File: src/rtl/mem_block_fetch.sv
// mem_block_fetch
//   Read-side client for the block memory (mem_mod). Given a base address and
//   an element count, it walks memory in BLOCK_SIZE-word blocks through the
//   memory's combinational block-read port and streams each block downstream
//   over a valid/ready handshake, tagged with the number of valid words.
//
// Ports
//   i_clk, i_rst            clock (posedge) and synchronous active-high reset
//   i_start                 start request, only honoured while idle
//   i_base_addr, i_len      first word address and number of words to fetch
//   o_busy                  high from the start edge until the done cycle ends
//   o_done                  one-cycle pulse closing every accepted start
//   o_addr_r                registered read address to mem_mod
//   i_mem_data              block read from mem_mod, mem[a] in the MSB slot
//   o_data, o_count, o_last block payload, valid-word count, final-block flag
//   o_valid, i_ready        downstream handshake
module mem_block_fetch #(
  parameter int SIZE       = 32,
  parameter int BLOCK_SIZE = 5,
  parameter int ADDR_SIZE  = 24,
  parameter int LEN_W      = 16,
  localparam int CNT_W     = $clog2(BLOCK_SIZE + 1),
  localparam int DW        = SIZE * BLOCK_SIZE
) (
  input  logic                 i_clk,
  input  logic                 i_rst,
  input  logic                 i_start,
  input  logic [ADDR_SIZE-1:0] i_base_addr,
  input  logic [LEN_W-1:0]     i_len,
  output logic                 o_busy,
  output logic                 o_done,
  output logic [ADDR_SIZE-1:0] o_addr_r,
  input  logic [DW-1:0]        i_mem_data,
  output logic [DW-1:0]        o_data,
  output logic [CNT_W-1:0]     o_count,
  output logic                 o_valid,
  input  logic                 i_ready,
  output logic                 o_last
);

  typedef enum logic [1:0] {
    IDLE  = 2'd0,
    FETCH = 2'd1,
    OUT   = 2'd2,
    DONE  = 2'd3
  } state_t;

  state_t               state_q, state_d;
  logic [ADDR_SIZE-1:0] cur_addr_q, cur_addr_d;
  logic [LEN_W-1:0]     rem_q, rem_d;
  logic [ADDR_SIZE-1:0] addr_r_d;
  logic [DW-1:0]        data_d;
  logic [CNT_W-1:0]     count_d;
  logic                 last_d;
  logic                 valid_d;

  // Words carried by the current block: min(rem, BLOCK_SIZE). rem only
  // changes on an accepted block, so this stays stable through FETCH and OUT.
  logic [LEN_W-1:0]     blk_n;
  logic                 blk_is_last;
  logic [ADDR_SIZE-1:0] next_addr;

  assign blk_is_last = (rem_q <= LEN_W'(BLOCK_SIZE));
  assign blk_n       = blk_is_last ? rem_q : LEN_W'(BLOCK_SIZE);
  // Modulo 2^ADDR_SIZE: the carry out of the top bit is simply dropped.
  assign next_addr   = cur_addr_q + ADDR_SIZE'(blk_n);

  // Slot i (0 = MSB side) survives only if i < n; the tail slots beyond the
  // requested length are forced to zero so the consumer never sees stale words.
  function automatic logic [DW-1:0] mask_tail(input logic [DW-1:0] d,
                                              input logic [LEN_W-1:0] n);
    logic [DW-1:0] r;
    r = d;
    for (int i = 0; i < BLOCK_SIZE; i++) begin
      if (i >= int'(n)) r[DW-1-i*SIZE -: SIZE] = '0;
    end
    return r;
  endfunction

  always_comb begin
    state_d    = state_q;
    cur_addr_d = cur_addr_q;
    rem_d      = rem_q;
    addr_r_d   = o_addr_r;
    data_d     = o_data;
    count_d    = o_count;
    last_d     = o_last;
    valid_d    = o_valid;
    unique case (state_q)
      IDLE: begin
        if (i_start) begin
          if (i_len != '0) begin
            cur_addr_d = i_base_addr;
            rem_d      = i_len;
            addr_r_d   = i_base_addr;
            state_d    = FETCH;
          end else begin
            state_d = DONE;
          end
        end
      end
      FETCH: begin
        data_d  = mask_tail(i_mem_data, blk_n);
        count_d = CNT_W'(blk_n);
        last_d  = blk_is_last;
        valid_d = 1'b1;
        state_d = OUT;
      end
      OUT: begin
        if (o_valid && i_ready) begin
          valid_d = 1'b0;
          if (o_last) begin
            state_d = DONE;
          end else begin
            cur_addr_d = next_addr;
            rem_d      = rem_q - blk_n;
            addr_r_d   = next_addr;
            state_d    = FETCH;
          end
        end
      end
      DONE: begin
        state_d = IDLE;
      end
      default: begin
        state_d = IDLE;
      end
    endcase
  end

  // Register stage: all state and outputs update together on posedge.
  always_ff @(posedge i_clk) begin
    if (i_rst) begin
      state_q    <= IDLE;
      cur_addr_q <= '0;
      rem_q      <= '0;
      o_addr_r   <= '0;
      o_data     <= '0;
      o_count    <= '0;
      o_last     <= 1'b0;
      o_valid    <= 1'b0;
    end else begin
      state_q    <= state_d;
      cur_addr_q <= cur_addr_d;
      rem_q      <= rem_d;
      o_addr_r   <= addr_r_d;
      o_data     <= data_d;
      o_count    <= count_d;
      o_last     <= last_d;
      o_valid    <= valid_d;
    end
  end

  assign o_busy = (state_q != IDLE);
  assign o_done = (state_q == DONE);

endmodule
File: config.mk
export PLATFORM = ihp-sg13g2
export DESIGN_NAME = mem_block_fetch
export DESIGN_NICKNAME = d
export VERILOG_FILES = /design/src/rtl/mem_block_fetch.sv
export SDC_FILE = /design/constraint.sdc
export NUM_CORES = 1
export LEC_CHECK = 0
export BUFFER_PORTS_ARGS = -buffer_cell sg13g2_buf_2
export CAP_MARGIN = 5
export CORE_MARGIN = 35
export CORE_UTILIZATION = 46
export CTS_CLUSTER_DIAMETER = 80
export DETAILED_ROUTE_END_ITERATION = 10
export PLACE_DENSITY = 0.81
export SKIP_LAST_GASP = 1
export SLEW_MARGIN = 20
export SYNTH_ARGS = -nofsm -noshare
export SYNTH_HDL_FRONTEND = slang
export SYNTH_SLANG_ARGS = --single-unit
export TNS_END_PERCENT = 30
File: constraint.sdc
create_clock -name i_clk -period 2.5 [get_ports i_clk]
set_clock_uncertainty 0.05 [all_clocks]
set_input_delay 0.125 -clock i_clk [delete_from_list [all_inputs] [get_ports i_clk]]
set_output_delay 0.125 -clock i_clk [all_outputs]
set_load 0.05 [all_outputs]
==> out/qor.yml <==
synthesis:
  synth.distinct_cells: 32
  synth_area_leaders: "dfrbpq_1 (58%), a22oi_1 (8.8%), nor2_1 (6.8%), a21oi_1 (3.9%), buf_1 (3.6%)"
  yosysTopAreaCellShare_pct: 57.8
  synthTopCellsByCount: "dfrbpq_1 (207), nor2_1 (164), a22oi_1 (143)"
  synth_most_common_cell: "dfrbpq_1"
  ys.flop_type: "dfrbpq_1"
  ys_seq_elements: 207
  yosysWarnings: 1
  synth_top_area_cell: "dfrbpq_1"
  synth_seq_area_share_pct: 57.8
  netlist_area_mm2: 0.0176
  synthCells: 1014
  syn_avg_cell_area_um2: 17.3
floorplanning:
  coreArea_mm2: 0.0368
  die_y_um: 265
  ios: 395
  tapCellCount: 0
  die_width_um: 265
  start_util_pct: 47.7
  placementRows: 50
  die-area_mm2: 0.0704
drt:
  wl_metal2_mm: 32.8
  dr.first_iter.drc_count: 1072
  wl_per_cell_um: 36.7
  first_pass_iters: 5
  ant_nets: 0
  dr_wl_metal3_mm: 29.0
  num_vias: 11500
  drt_wl_total_mm: 67.7
  drc: 0
  vias_per_cell: 6.25
  dr_wl_metal4_mm: 5.74
run:
  drv_cap: 0
critical_path:
  critPathKind: "flip-flop to flip-flop"
  cp.arrival_ns: 2.14
  slowest_stage: "dlygate4sd3_1"
  reg2reg_slack_ns: 0.49
  crit_chain: "nor4_2 > and4_1 > buf_1 > a21oi_1 > buf_1 > a22oi_1 > nor2_1 > dlygate4sd3_1"
  cpMostUsedCell: "buf_1"
  end_kind: "flip-flop"
  cp_max_fo: 8
  startpoint_type: "flip-flop"
  slowest_delay_ns: 0.39
  worst-endpoint-required_ns: 2.63
layout:
  n_fill_cell: 1504
  fin_util_pct: 73.0
  nets: 2047
  final-seq-area_mm2: 0.0101
  drive_above_1_share_pct: 23.6
  diodes: 0
  multi_input_area_mm2: 0.00646
  area_growth_pct: 53.1
placement:
  place_congestion: 0.634
  hpwl_mm: 46.5
  port-buffer-count: 394
  pre_cts_ws_ns: 0.585
power_and_ir_drop:
  ir_drop_v: 0.0121
  power.internal_mw: 7.11
  total_power_mw: 9.15
  switching_share_pct: 22.3
  leakagePower_nw: 863
  clockPowerShare_pct: 31.0
  p_sw_mw: 2.04
  p_comb_share_pct: 15.9
  power_density_mw_per_mm2: 340
  seqPwrFrac_pct: 53.2
run_status:
  status: "finished clean"
clock_network:
  clk_path_buf_depth: 3
  post-cts-setup-buffers: 0
  clkTransAtPathRegs_ns: 0.03
  cts_sinks: 207
  cts_buffers: 32
  cts-root-buf: "buf_8"
  clk-insertion-delay-late_ns: 0.31
  htreeDepth: 2
  cts_tree: "built"
grt:
  grt_pass1_wl_mm: 94.6
  first_global_vias: 11100
  grt-ovfl-total: 0
  grt_antenna_before_repair: 0
  track_usage_pct: 12.2
  grt_start_max_net_pins: 9
timing:
  worst_slack_ns: 0.486
  fin_crit_sh_pct: 80.5
  period_needed_ns: 2.01
  rsz0062_at_grt: "no"
  clock.fmax_ghz: 0.497
  slew_headroom_pct: 80.0
  setup-violations-final: 0
  hold_viol_final: 0
  tns_ns: 0
  worst_pin_slew_ns: 0.501
  drv_fanout: 0
  maxSlewViolCount: 0
min_path:
  hp-class: "input port to flip-flop"
flip-flops by register name, indices dropped and copies added, names as in the netlist:
register and flops:
o_last 1, state_q 2, cur_addr_q 24, o_count 3
o_valid 1, o_data 160, rem_q 16
per-stage QoR:
step	instances	area, um^2	hold slack, ns
floorplan	1220	19000	0.185
global placement	1642	22700	0.231
detailed placement	1642	22700	0.236
CTS	1845	26900	0.00186
global route	1845	26900	0.00470
finish	1845	26900	0.00750
placed cells by master (no fill, tap or decap), drive strengths merged, types with 16 or more instances in the layout:
master,n
a21oi,75
a221oi,18
a22oi,143
buf,558
dfrbpq,207
dlygate4sd3,167
inv,17
nand2,64
nand2b,16
nand3,52
nor2,165
nor4,17
o21ai,53
tiehi,207
power by group through the flow:
stage               clock network [mW]  logic, mW  registers (mW)
floorplan                            0      0.500            5.15
CTS                               2.82       1.38            4.85
detailed placement                   0       1.21            4.89
global placement                     0       1.19            4.88
finish                            2.83       1.45            4.86
global route                      2.95       1.54            4.87
worst paths after layout:
| check | start | end | cells after the start |
|---|---|---|---|
| worst max-delay path | rem_q[11] | o_data[105] | 8 |
| worst min-delay path | i_rst | o_data[102] | 2 |
| worst max register to register | rem_q[11] | o_data[105] | 8 |
| worst min register to register | o_data[59] | o_data[59] | 2 |
worst max-delay path, delay by kind of cell, from the launching register on:
| family | cells | cell delay [ns] |
|---|---|---|
| buffers and inverters | 3 | 0.74 |
| and+or+nand+nor | 3 | 0.50 |
| AOI/OAI and AO/OA | 2 | 0.36 |
| DFF | 1 | 0.23 |
area by class of cell:
cell class,instances,share of cell area (%)
repair buffers,691,27.0
clock inverters,2,0.0473
inverters,15,0.304
multi-input cells,689,24.0
clock buffers,34,5.33
tie cells,207,5.59
flip-flops and latches,207,37.7
cells by family after synthesis:
group                  Yosys count  synth area share (%)
buffers and inverters          117                  5.40
multiplexers                     5                 0.517
flip-flops                     207                  57.8
XOR/XNOR                         1                0.0827
AO/OA/AOI/OAI                  298                  17.6
other                            1                0.0414
AND/OR/NAND/NOR                385                  18.6
repair_timing:
| item | 4_1_cts | 5_1_grt |
|---|---|---|
| gates resized for setup | 0 | 0 |
| hold buffers | 167 | 0 |
| endpoints found under the hold margin | 166 | 0 |
metal layers:
layer / part of all wire [%] / up-vias / global-route usage (%)
Metal1: - / 5244 / -
Metal5: 0.20 / - / 0
Metal2: 48 / 5506 / 30.5
Metal3: 43 / 752 / 18.1
Metal4: 8.5 / 22 / 1.37
Note: power is estimated with default switching activity, not from simulation.
